--- src/rtl/caxi4interconnect_slave_slot_arbiter_if.sv ---
// Request/grant bundle between the master-control instances and the slave-slot arbiter.
// The "slave" modport is taken by the arbiter; the "master" modport is the requesting side.
interface caxi4interconnect_slave_slot_arbiter_if #(
  parameter int NUM_MASTERS       = 4,
  parameter int NUM_MASTERS_WIDTH = 2,
  parameter int NUM_SLAVES        = 4,
  parameter int NUM_SLAVES_WIDTH  = 2
);
  logic [NUM_MASTERS-1:0]                  masterValidQual;
  logic [NUM_MASTERS*NUM_SLAVES_WIDTH-1:0] masterSlaveID;
  logic [NUM_SLAVES-1:0]                   slaveReady;
  logic                                    grantValid;
  logic [NUM_MASTERS-1:0]                  grantOneHot;
  logic [NUM_MASTERS_WIDTH-1:0]            grantMaster;
  logic [NUM_SLAVES_WIDTH-1:0]             grantSlaveID;
  logic [NUM_MASTERS-1:0]                  openTransInc;

  modport master (
    output masterValidQual, masterSlaveID, slaveReady,
    input  grantValid, grantOneHot, grantMaster, grantSlaveID, openTransInc
  );

  modport slave (
    input  masterValidQual, masterSlaveID, slaveReady,
    output grantValid, grantOneHot, grantMaster, grantSlaveID, openTransInc
  );
endinterface

--- src/rtl/caxi4interconnect_slave_slot_arbiter.sv ---
// Round-robin arbiter sharing one slave-side address slot between NUM_MASTERS masters.
// Holds each grant until the target slave accepts, then pulses openTransInc to the winner.
module caxi4interconnect_slave_slot_arbiter #(
  parameter int NUM_MASTERS       = 4,
  parameter int NUM_MASTERS_WIDTH = 2,
  parameter int NUM_SLAVES        = 4,
  parameter int NUM_SLAVES_WIDTH  = 2
) (
  input  logic                                 sysClk_i,
  input  logic                                 sysReset_i,
  caxi4interconnect_slave_slot_arbiter_if.slave slotBus
);

  typedef enum logic {IDLE, GRANT} state_t;

  state_t                        state_q, state_d;
  logic [NUM_MASTERS_WIDTH-1:0]  rrPtr_q, rrPtr_d;
  logic [NUM_MASTERS_WIDTH-1:0]  grantMaster_q, grantMaster_d;
  logic [NUM_SLAVES_WIDTH-1:0]   grantSlaveID_q, grantSlaveID_d;

  logic                          grantValid;
  logic [NUM_MASTERS-1:0]        grantOneHot;
  logic [NUM_MASTERS-1:0]        openTransInc;
  logic [NUM_MASTERS-1:0]        reqMasked;
  logic [NUM_SLAVES-1:0]         slaveReadyVec;
  logic [NUM_MASTERS_WIDTH-1:0]  searchBase;
  logic [NUM_MASTERS_WIDTH-1:0]  winner;
  logic [NUM_SLAVES_WIDTH-1:0]   winnerSlaveID;
  logic                          anyReq;
  logic                          accept;
  logic                          withdraw;

  assign slaveReadyVec = slotBus.slaveReady;
  assign grantValid    = (state_q == GRANT);
  assign grantOneHot   = grantValid ? (NUM_MASTERS'(1) << grantMaster_q) : '0;

  // The accept is combinational so the master sees its pulse in the accept cycle itself.
  assign accept   = grantValid && !sysReset_i && slaveReadyVec[grantSlaveID_q]
                    && slotBus.masterValidQual[grantMaster_q];
  assign withdraw = grantValid && !slotBus.masterValidQual[grantMaster_q];

  assign openTransInc = accept ? grantOneHot : '0;

  // A master whose transaction is accepted this cycle does not compete for the next slot.
  assign reqMasked  = slotBus.masterValidQual & ~openTransInc;
  assign anyReq     = |reqMasked;
  assign searchBase = grantValid ? grantMaster_q : rrPtr_q;

  // Descending scan so the closest requester after searchBase is written last and wins.
  always_comb begin
    winner = '0;
    for (int i = NUM_MASTERS; i >= 1; i--) begin
      if (reqMasked[(int'(searchBase) + i) % NUM_MASTERS]) begin
        winner = NUM_MASTERS_WIDTH'((int'(searchBase) + i) % NUM_MASTERS);
      end
    end
  end

  assign winnerSlaveID =
    slotBus.masterSlaveID[int'(winner)*NUM_SLAVES_WIDTH +: NUM_SLAVES_WIDTH];

  always_comb begin
    state_d        = state_q;
    rrPtr_d        = rrPtr_q;
    grantMaster_d  = grantMaster_q;
    grantSlaveID_d = grantSlaveID_q;
    unique case (state_q)
      IDLE: begin
        if (anyReq) begin
          state_d        = GRANT;
          grantMaster_d  = winner;
          grantSlaveID_d = winnerSlaveID;
        end
      end
      GRANT: begin
        if (accept) begin
          rrPtr_d = grantMaster_q;
          if (anyReq) begin
            grantMaster_d  = winner;
            grantSlaveID_d = winnerSlaveID;
          end else begin
            state_d        = IDLE;
            grantMaster_d  = '0;
            grantSlaveID_d = '0;
          end
        end else if (withdraw) begin
          state_d        = IDLE;
          grantMaster_d  = '0;
          grantSlaveID_d = '0;
        end
      end
      default: state_d = IDLE;
    endcase
  end

  // Pointer resets to the last master so master 0 is searched first.
  always_ff @(posedge sysClk_i) begin
    if (sysReset_i) begin
      state_q        <= IDLE;
      rrPtr_q        <= NUM_MASTERS_WIDTH'(NUM_MASTERS - 1);
      grantMaster_q  <= '0;
      grantSlaveID_q <= '0;
    end else begin
      state_q        <= state_d;
      rrPtr_q        <= rrPtr_d;
      grantMaster_q  <= grantMaster_d;
      grantSlaveID_q <= grantSlaveID_d;
    end
  end

  assign slotBus.grantValid   = grantValid;
  assign slotBus.grantOneHot  = grantOneHot;
  assign slotBus.grantMaster  = grantValid ? grantMaster_q : '0;
  assign slotBus.grantSlaveID = grantValid ? grantSlaveID_q : '0;
  assign slotBus.openTransInc = openTransInc;

endmodule

--- src/flat_wrapper.sv ---
// flat-port wrapper written by rule: the top's interface ports become plain ports
module caxi4interconnect_slave_slot_arbiter_flat 
#(
  parameter int NUM_MASTERS       = 4,
  parameter int NUM_MASTERS_WIDTH = 2,
  parameter int NUM_SLAVES        = 4,
  parameter int NUM_SLAVES_WIDTH  = 2
)
  (sysClk_i, sysReset_i, slotBus_masterValidQual, slotBus_masterSlaveID, slotBus_slaveReady, slotBus_grantValid, slotBus_grantOneHot, slotBus_grantMaster, slotBus_grantSlaveID, slotBus_openTransInc);
  caxi4interconnect_slave_slot_arbiter_if #(.NUM_MASTERS(NUM_MASTERS), .NUM_MASTERS_WIDTH(NUM_MASTERS_WIDTH), .NUM_SLAVES(NUM_SLAVES), .NUM_SLAVES_WIDTH(NUM_SLAVES_WIDTH)) slotBus_i ();
  input  logic sysClk_i;
  input  logic sysReset_i;
  input wire logic [$bits(slotBus_i.masterValidQual)-1:0] slotBus_masterValidQual;
  input wire logic [$bits(slotBus_i.masterSlaveID)-1:0] slotBus_masterSlaveID;
  input wire logic [$bits(slotBus_i.slaveReady)-1:0] slotBus_slaveReady;
  output wire logic [$bits(slotBus_i.grantValid)-1:0] slotBus_grantValid;
  output wire logic [$bits(slotBus_i.grantOneHot)-1:0] slotBus_grantOneHot;
  output wire logic [$bits(slotBus_i.grantMaster)-1:0] slotBus_grantMaster;
  output wire logic [$bits(slotBus_i.grantSlaveID)-1:0] slotBus_grantSlaveID;
  output wire logic [$bits(slotBus_i.openTransInc)-1:0] slotBus_openTransInc;
  assign slotBus_i.masterValidQual = slotBus_masterValidQual;
  assign slotBus_i.masterSlaveID = slotBus_masterSlaveID;
  assign slotBus_i.slaveReady = slotBus_slaveReady;
  assign slotBus_grantValid = slotBus_i.grantValid;
  assign slotBus_grantOneHot = slotBus_i.grantOneHot;
  assign slotBus_grantMaster = slotBus_i.grantMaster;
  assign slotBus_grantSlaveID = slotBus_i.grantSlaveID;
  assign slotBus_openTransInc = slotBus_i.openTransInc;
  caxi4interconnect_slave_slot_arbiter #(.NUM_MASTERS(NUM_MASTERS), .NUM_MASTERS_WIDTH(NUM_MASTERS_WIDTH), .NUM_SLAVES(NUM_SLAVES), .NUM_SLAVES_WIDTH(NUM_SLAVES_WIDTH)) u_core (.sysClk_i(sysClk_i), .sysReset_i(sysReset_i), .slotBus(slotBus_i));
endmodule
--- config.mk ---
export PLATFORM = asap7
export DESIGN_NAME = caxi4interconnect_slave_slot_arbiter_flat
export DESIGN_NICKNAME = d
export VERILOG_FILES = /design/src/rtl/caxi4interconnect_slave_slot_arbiter_if.sv /design/src/rtl/caxi4interconnect_slave_slot_arbiter.sv /design/src/flat_wrapper.sv
export SDC_FILE = /design/constraint.sdc
export NUM_CORES = 1
export LEC_CHECK = 0
export BUFFER_PORTS_ARGS = -buffer_cell BUFx4_ASAP7_75t_R
export CAP_MARGIN = 20
export CORE_MARGIN = 0.75
export CORE_UTILIZATION = 55
export CORNER = TC
export DETAILED_ROUTE_END_ITERATION = 8
export PLACE_DENSITY = 0.89
export RECOVER_POWER = 25
export SLEW_MARGIN = 20
export SYNTH_ARGS = -nofsm -noshare
export SYNTH_HDL_FRONTEND = slang
export SYNTH_SLANG_ARGS = --single-unit
--- constraint.sdc ---
# times in ps, capacitances in fF
create_clock -name sysClk_i -period 1095 [get_ports sysClk_i]
set_input_delay 219 -clock sysClk_i [delete_from_list [all_inputs] [get_ports sysClk_i]]
set_output_delay 219 -clock sysClk_i [all_outputs]
set_load 2 [all_outputs]
==> out/metrics.csv, run 1 <==
metric,value,unit
rr_startpoint,u_core.grantMaster_q[1],
ys_warn_count,1,
syn_avg_cell_area,0.1108,um2
cp-start-kind,input pin,
drt_iter0_drc,17,
avgViaCountPerCell,6.375,
slew-limit-headroom,64.10,%
track_usage,8.444,%
grt_pass1_wl,395,um
fin_crit,651.5,ps
p_leak,0.01384,uW
p_sw,13.92,uW
grt_max_degree,14,
status,"complete, no violations",
post-cts-setup-buffer-count,0,
synth_nets,125,
die_width,6.142,um
ff2ff_path_depth,8,
ys.flop_type,DFFHQNx1,
crit_buf_inv,2,
crit_required,876,ps
nNetsFinal,155,
fp.coreArea,19.83,um2
setup_viol,0,
worst_slew_pin_slew,114.9,ps
initial_core_util,59.78,%
p_per_area,2351,nW/um2
p_comb_share,49.9,%
grt_overflow,0,
crit_path_frequent_cell,BUFx4,
critPathCaptureType,output port,
cp-startpoint,slotBus_masterValidQual[0],
wl,242,um
root_buffer,BUFx2,
hold_class,register to register,
ios,31,
crit_type,input pin to output port,
cp_num_cells,6,
cts.sinks,7,
maxCapViolCount,0,
rr_endpoint,u_core.grantSlaveID_q[0],
peakVddDrop,0.001070,V
vias,1071,
chipHeight,6.142,um
seq_power_share,32.7,%
async_flop_share,0,%
drc,0,
ctsResizeCount,0,
path_clk_slew,14,ps
internal_power,22.44,uW
hold_buffers,0,
area_delta_synth_final,30.50,%
finalHoldViolCount,0,
wl_per_cell,1.440,um
grt_pass1_vias,1033,
cts_tree,built,
slowest_delay,90,ps
synthCells,107,
hpwlAfterDp,204,um
antennaDiodeCount,0,
numPortBuffers,30,
clk_latency,37,ps
first_pass_iters,2,
worstSetupEndpoint,slotBus_openTransInc[2],
cp_max_fo,13,
slew_violations,0,
clk_path_buf_depth,2,
r2r_setup_slack,616,ps
max_freq,1535,MHz
synth.distinct_cells,25,
numCtsBuffers,3,
cp_data_arrival_time,433,ps
period_share,59.50,%
setup_tns,0,ps
drive_gt1_share,47.06,%
fin_area,15.47,um2
p_sw_share,38.26,%
whs,73.37,ps
seq_area_frac_synth,17.22,%
htreeDepth,1,
place_area,15.19,um2
clock_skew,1.840,ps
syn-cell-area,11.85,um2
crit_family,simple AND/OR/NAND/NOR gates,
gp_congestion,0.5161,
rsz0062_at_grt,no,
worstPathCellList,BUFx4 -> NAND2x1 -> OA211x2 -> OR5x1 -> NOR2x1 -> BUFx4,
antenna_left,0,
rows,16,
pwr-share-clk,17.4,%
die_area,37.72,um2
p_total,36.37,uW
cpMaxStageDelayCell,OR5x1,
ys_ff_latch,7,
## power groups by stage
| stage | Clock, uW | Combinational (uW) | Sequential, uW |
|---|---|---|---|
| final | 6.32 | 18.2 | 11.9 |
| after floorplan | 0 | 16.0 | 10.6 |
| after detailed placement | 0 | 18.1 | 12.1 |
| after global routing | 6.74 | 19.0 | 12.0 |
| after global placement | 0 | 17.9 | 12.0 |
| after CTS | 6.36 | 18.2 | 11.9 |
## cell usage in the layout, fill, tap and decap left out
cell,instances
AO21x1,4
OAI21x1,4
OAI22x1,1
NOR2x1,12
AO32x1,1
DFFHQNx1,7
NOR3x1,2
OA211x2,9
INVx3,1
OR4x2,2
OR2x2,2
AND3x1,4
AND2x2,7
AOI22x1,1
AOI21x1,6
OR5x1,1
OR3x1,2
AOI211x1,1
BUFx2,4
INVx1,15
BUFx4,30
OA21x2,5
NAND2x1,11
AO221x2,2
OA31x2,2
## stage by stage
step | cells | util (%) | setup slack (ps)
floorplan | 107 | - | 510.9
global placement | 164 | 76.62 | 458.7
detailed placement | 164 | 76.62 | 457.1
CTS | 168 | 78.09 | 456.7
global route | 168 | 78.01 | 439.6
finish | 168 | 78.01 | 443.5
## Yosys cell counts, drive strengths merged, types with 2 or more instances
library cell	count	area share (%)
AND3	4	3.0
DFFHQN	7	17
OR4	2	2.0
AO221	2	2.7
INV	16	6.2
AO21	4	3.0
NOR2	12	8.9
AOI21	6	5.9
OA21	5	4.3
OR3	2	1.5
NAND2	11	8.1
BUF	5	5.5
OA211	9	8.9
OAI21	4	3.9
OR2	2	1.5
NOR3	2	2.7
OA31	2	3.7
AND2	7	5.2
## registers in the layout, summed over array words and instances, names as in the netlist
register	count
u_core.rrPtr_q	2
u_core.slotBus.grantValid	1
u_core.grantSlaveID_q	2
u_core.grantMaster_q	2
## worst reg2reg max path, stage delays in order, from the launching register on
cell and delay (ps):
DFFHQNx1 99, NAND2x1 18, OA211x2 39, OR5x1 90, OA21x2 60, OR4x2 61, OA211x2 45, OA31x2 28
AO221x2 35
## logic make-up after synthesis
family	count (synthesis)	share of synthesized area, %
compound gates	36	37.27
buf+inv	21	11.69
flops	7	17.22
simple gates	43	33.83
## layer usage
| layer | routed length (um) | track usage (%) | vias up | share of wire (%) |
|---|---|---|---|---|
| M5 | 17 | 5.328 | 0 | 7.0 |
| M1 | - | - | 428 | - |
| M6 | 0 | 0 | 0 | 0 |
| M7 | 0 | 0 | - | 0 |
| M2 | 78 | 16.20 | 546 | 32 |
| M4 | 23 | 2.741 | 29 | 9.5 |
| M3 | 123 | 17.12 | 68 | 51 |
## worst min-delay path by stage
stage                                  from  cells after the start           endpoint
floorplan           u_core.grantMaster_q[0]                      2  u_core.rrPtr_q[0]
global placement          u_core.rrPtr_q[1]                      2  u_core.rrPtr_q[1]
detailed placement        u_core.rrPtr_q[1]                      2  u_core.rrPtr_q[1]
CTS                       u_core.rrPtr_q[1]                      2  u_core.rrPtr_q[1]
global route              u_core.rrPtr_q[1]                      2  u_core.rrPtr_q[1]
finish                    u_core.rrPtr_q[1]                      2  u_core.rrPtr_q[1]
## layout make-up
class,count,area [um2]
fill,121,4.359
sequential,7,2.041
tap,32,0.9331
multi-input combinational,79,8.413
inverter,16,0.7290
timing repair buffer,30,3.062
clock buffer,4,0.2916
Power figures use the tool's default switching activity.
==> inputs of run 2 (changes only) <==
- ABC_AREA: not set -> 1
- CORE_UTILIZATION: 55 -> 54
- PLACE_DENSITY: 0.89 -> 0.84
- clock period: 1095 -> 609 ps (I/O delays scaled with it)
==> run 2 against run 1 <==
Synthesized cell count up 49%. Count of clock-buffer cells in the layout unchanged. Sequential power rose to 2.5 times the previous value. Cell count up 36%. Clock power up 88%. Hold slack better by 0.37 ps. Cell area up 31%. Clock skew up 0.31 ps. Combinational power rose to 7.6 times the previous value. Via count up 25%. Die area up 29%. Critical endpoint is now u_core.grantSlaveID_q[0].
==> out/metrics.csv, run 2 <==
metric,value,unit,change
wl_per_cell,1.329,um,-7.7%
max_freq,2160,MHz,
crit_buf_inv,2,,unchanged
ctsResizeCount,0,,unchanged
die_width,6.986,um,+14%
ys_ff_latch,7,,unchanged
grt_max_degree,14,,unchanged
first_pass_iters,2,,unchanged
wl,303,um,+25%
cp-startpoint,slotBus_masterValidQual[3],,
peakVddDrop,0.004734,V,+340%
initial_core_util,55.20,%,-4.6 points
async_flop_share,0,%,unchanged
track_usage,8.440,%,about the same
p_sw_share,55.54,%,+17 points
final_util,68.56,%,-9.5 points
finalHoldViolCount,0,,unchanged
avgViaCountPerCell,5.895,,-7.5%
wl_m3,157,um,+28%
synthTopCellsByCount,"28 x INVx1, 25 x AOI21x1, 18 x NAND2x1, 18 x OAI21x1, 16 x NOR2x1",,
nNetsFinal,207,,+34%
fp.coreArea,29.45,um2,+49%
rows,20,,+4
seq_power_share,16.5,%,-16 points
seqCellArea,2.041,um2,unchanged
root_buffer,BUFx2,,
ff2ff_path_depth,15,,+7
cp_num_cells,15,,+9
final_cell_mix,"30 x BUFx4, 28 x INVx1, 25 x AOI21x1, 18 x OAI21x1, 18 x NAND2x1",,
cts.sinks,7,,unchanged
ys.flop_type,DFFHQNx1,,
slew-limit-headroom,70.84,%,+6.7 points
crit_family,simple AND/OR/NAND/NOR gates,,
hold_class,register to register,,
crit_type,input pin to register,,
drive_gt1_share,30.32,%,-17 points
slew_violations,0,,unchanged
worstPathCellList,BUFx4 -> INVx1 -> NAND2x1 -> AOI21x1 -> NOR2x1 -> AOI21x1 -> NAND2x1 -> AOI21x1 -> NOR2x1 -> NAND2x1 -> AOI21x1 -> AOI21x1 -> OR2x2 -> NAND2x1 -> AOI21x1,,
cp-start-kind,input pin,,
antenna_left,0,,unchanged
holdPathStages,2,,unchanged
drc,0,,unchanged
status,"complete, no violations",,
period_share,76.00,%,
fillers,185,,+53%
hold_buffers,0,,unchanged
synthCells,159,,+49%
clk_latency,37,ps,about the same
chipHeight,6.986,um,+14%
p_comb_share,76.9,%,+27 points
top_layer,M5,,
syn-cell-area,16.26,um2,+37%
cpMaxStageDelayCell,NOR2x1,,
place_inst,224,,+37%
path_clk_slew,15,ps,about the same
worst_slew_pin_slew,93.30,ps,-21.58 ps
whs,73.75,ps,+0.3735 ps
place_area,19.96,um2,+31%
ys_warn_count,1,,unchanged
rsz0062_at_grt,no,,
fin_area,20.19,um2,+31%
synthTopCellsByArea,"AOI21x1 18%, OAI21x1 13%, DFFHQNx1 13%, NAND2x1 9.7%, NOR2x1 8.6%",,
yosysMostFrequentCell,INVx1,,
ios,31,,unchanged
gp_congestion,0.4822,,-6.6%
fin_crit,462.9,ps,
multiInputGateArea,12.15,um2,+44%
pwr-share-clk,6.6,%,-11 points
critPathCaptureType,register,,
crit_required,634,ps,-242 ps
grt_pass1_wl,544,um,+38%
p_per_area,8951,nW/um2,+280%
rr_startpoint,u_core.grantMaster_q[0],,
p_leak,0.01670,uW,+21%
cp_max_fo,9,,-4
largest_registers,"u_core.grantMaster_q (2), u_core.grantSlaveID_q (2), u_core.rrPtr_q (2)",,
dr_wl_m4,23,um,unchanged
slowest_delay,56,ps,-34 ps
setup_tns,0,ps,unchanged
hpwlAfterDp,280.4,um,+37%
fin_cells,228,,+36%
htreeDepth,1,,unchanged
antennaDiodeCount,0,,unchanged
numPortBuffers,30,,unchanged
wl_m2,110,um,+41%
syn_avg_cell_area,0.1022,um2,-7.7%
clock_skew,2.149,ps,+0.3095 ps
area_delta_synth_final,24.21,%,
grt_pass1_vias,1365,,+32%
hp-start,u_core.rrPtr_q[1],,
maxCapViolCount,0,,unchanged
cts_tree,built,,
cp_data_arrival_time,488,ps,+55 ps
crit_path_frequent_cell,AOI21x1,,
numCtsBuffers,3,,unchanged
die_area,48.80,um2,+29%
vias,1344,,+25%
synth_top_area_share,17.94,%,+0.72 points
post-cts-setup-buffer-count,0,,unchanged
yosysTopAreaCell,AOI21x1,,
p_sw,100.4,uW,+620%
seq_area_frac_synth,12.56,%,-4.7 points
final_common_cell,BUFx4,,
synth_nets,177,,+42%
drt_iter0_drc,29,,+12
synth.distinct_cells,25,,unchanged
grt_overflow,0,,unchanged
setup_viol,0,,unchanged
internal_power,80.36,uW,+260%
clk_path_buf_depth,2,,unchanged
[run 2: cell count changes in the layout (fill, tap and decap cells not counted), moves of 2 or more]
cell,before,now
AOI21x1,6,25
OAI21x1,4,18
INVx1,15,28
OA211x2,9,0
NAND2x1,11,18
NOR2x1,12,17
INVx2,0,3
NAND3x1,0,3
AO221x2,2,0
NOR2x2,0,2
NOR3x1,2,4
OA31x2,2,0
OR4x2,2,0
[run 2: per-stage QoR]
step / power [uW] / setup slack, ps
5_1_grt: 190.3 / 126.9
2_1_floorplan: 156.6 / 168.4
3_3_place_gp: 168.5 / 124.6
6_report: 180.8 / 146.1
4_1_cts: 182.3 / 163.2
3_5_place_dp: 170.4 / 117.2
[run 2: area by class of cell]
class                           count  area share [%]
Timing Repair Buffer               30           15.16
Inverter                           32           7.365
Sequential cell                     7           10.11
Multi-Input combinational cell    115           60.14
Clock buffer                        4           1.444
Tap cell                           40           5.776
[run 2: worst paths after layout]
kind / to / slack [ps]
worst max-delay path: u_core.grantSlaveID_q[0] / 146
worst min register to register: u_core.rrPtr_q[1] / 74
worst max register to register: u_core.grantSlaveID_q[0] / 157
worst min-delay path: u_core.rrPtr_q[1] / 74
[run 2: logic make-up (layout without fill, tap and decap cells)]
logic type / count (synthesis) / after routing / synth area share [%]
simple gates: 64 / 64 / 39.10
compound gates: 50 / 50 / 34.98
buf+inv: 37 / 66 / 12.38
flops: 7 / 7 / 12.56
xor+xnor: 1 / 1 / 0.9865
[run 2: worst reg2reg max path: stages (launching register included)]
cell and delay, ps:
DFFHQNx1 85, INVx4 21, NOR2x1 15, NOR2x1 15
AOI21x1 38, NOR2x1 57, AOI21x1 35, NAND2x1 19
AOI21x1 20, NOR2x1 20, NAND2x1 16, AOI21x1 12
AOI21x1 33, OR2x2 31, NAND2x1 11, AOI21x1 12
[run 2: layer usage]
layer | up-vias | GRT usage (%)
M2 | 688 | 17.68
M7 | - | 0
M4 | 28 | 2.799
M3 | 65 | 18.18
M6 | 0 | 0
M1 | 563 | -
M5 | 0 | 2.107
[run 2: power groups by stage]
stage / combinational, uW / sequential (uW) / clock, uW
final: 139 / 29.8 / 11.9
after global routing: 147 / 30.2 / 12.8
after CTS: 140 / 29.8 / 12.1
after detailed placement: 140 / 30.3 / 0
after global placement: 138 / 30.1 / 0
after floorplan: 132 / 24.7 / 0
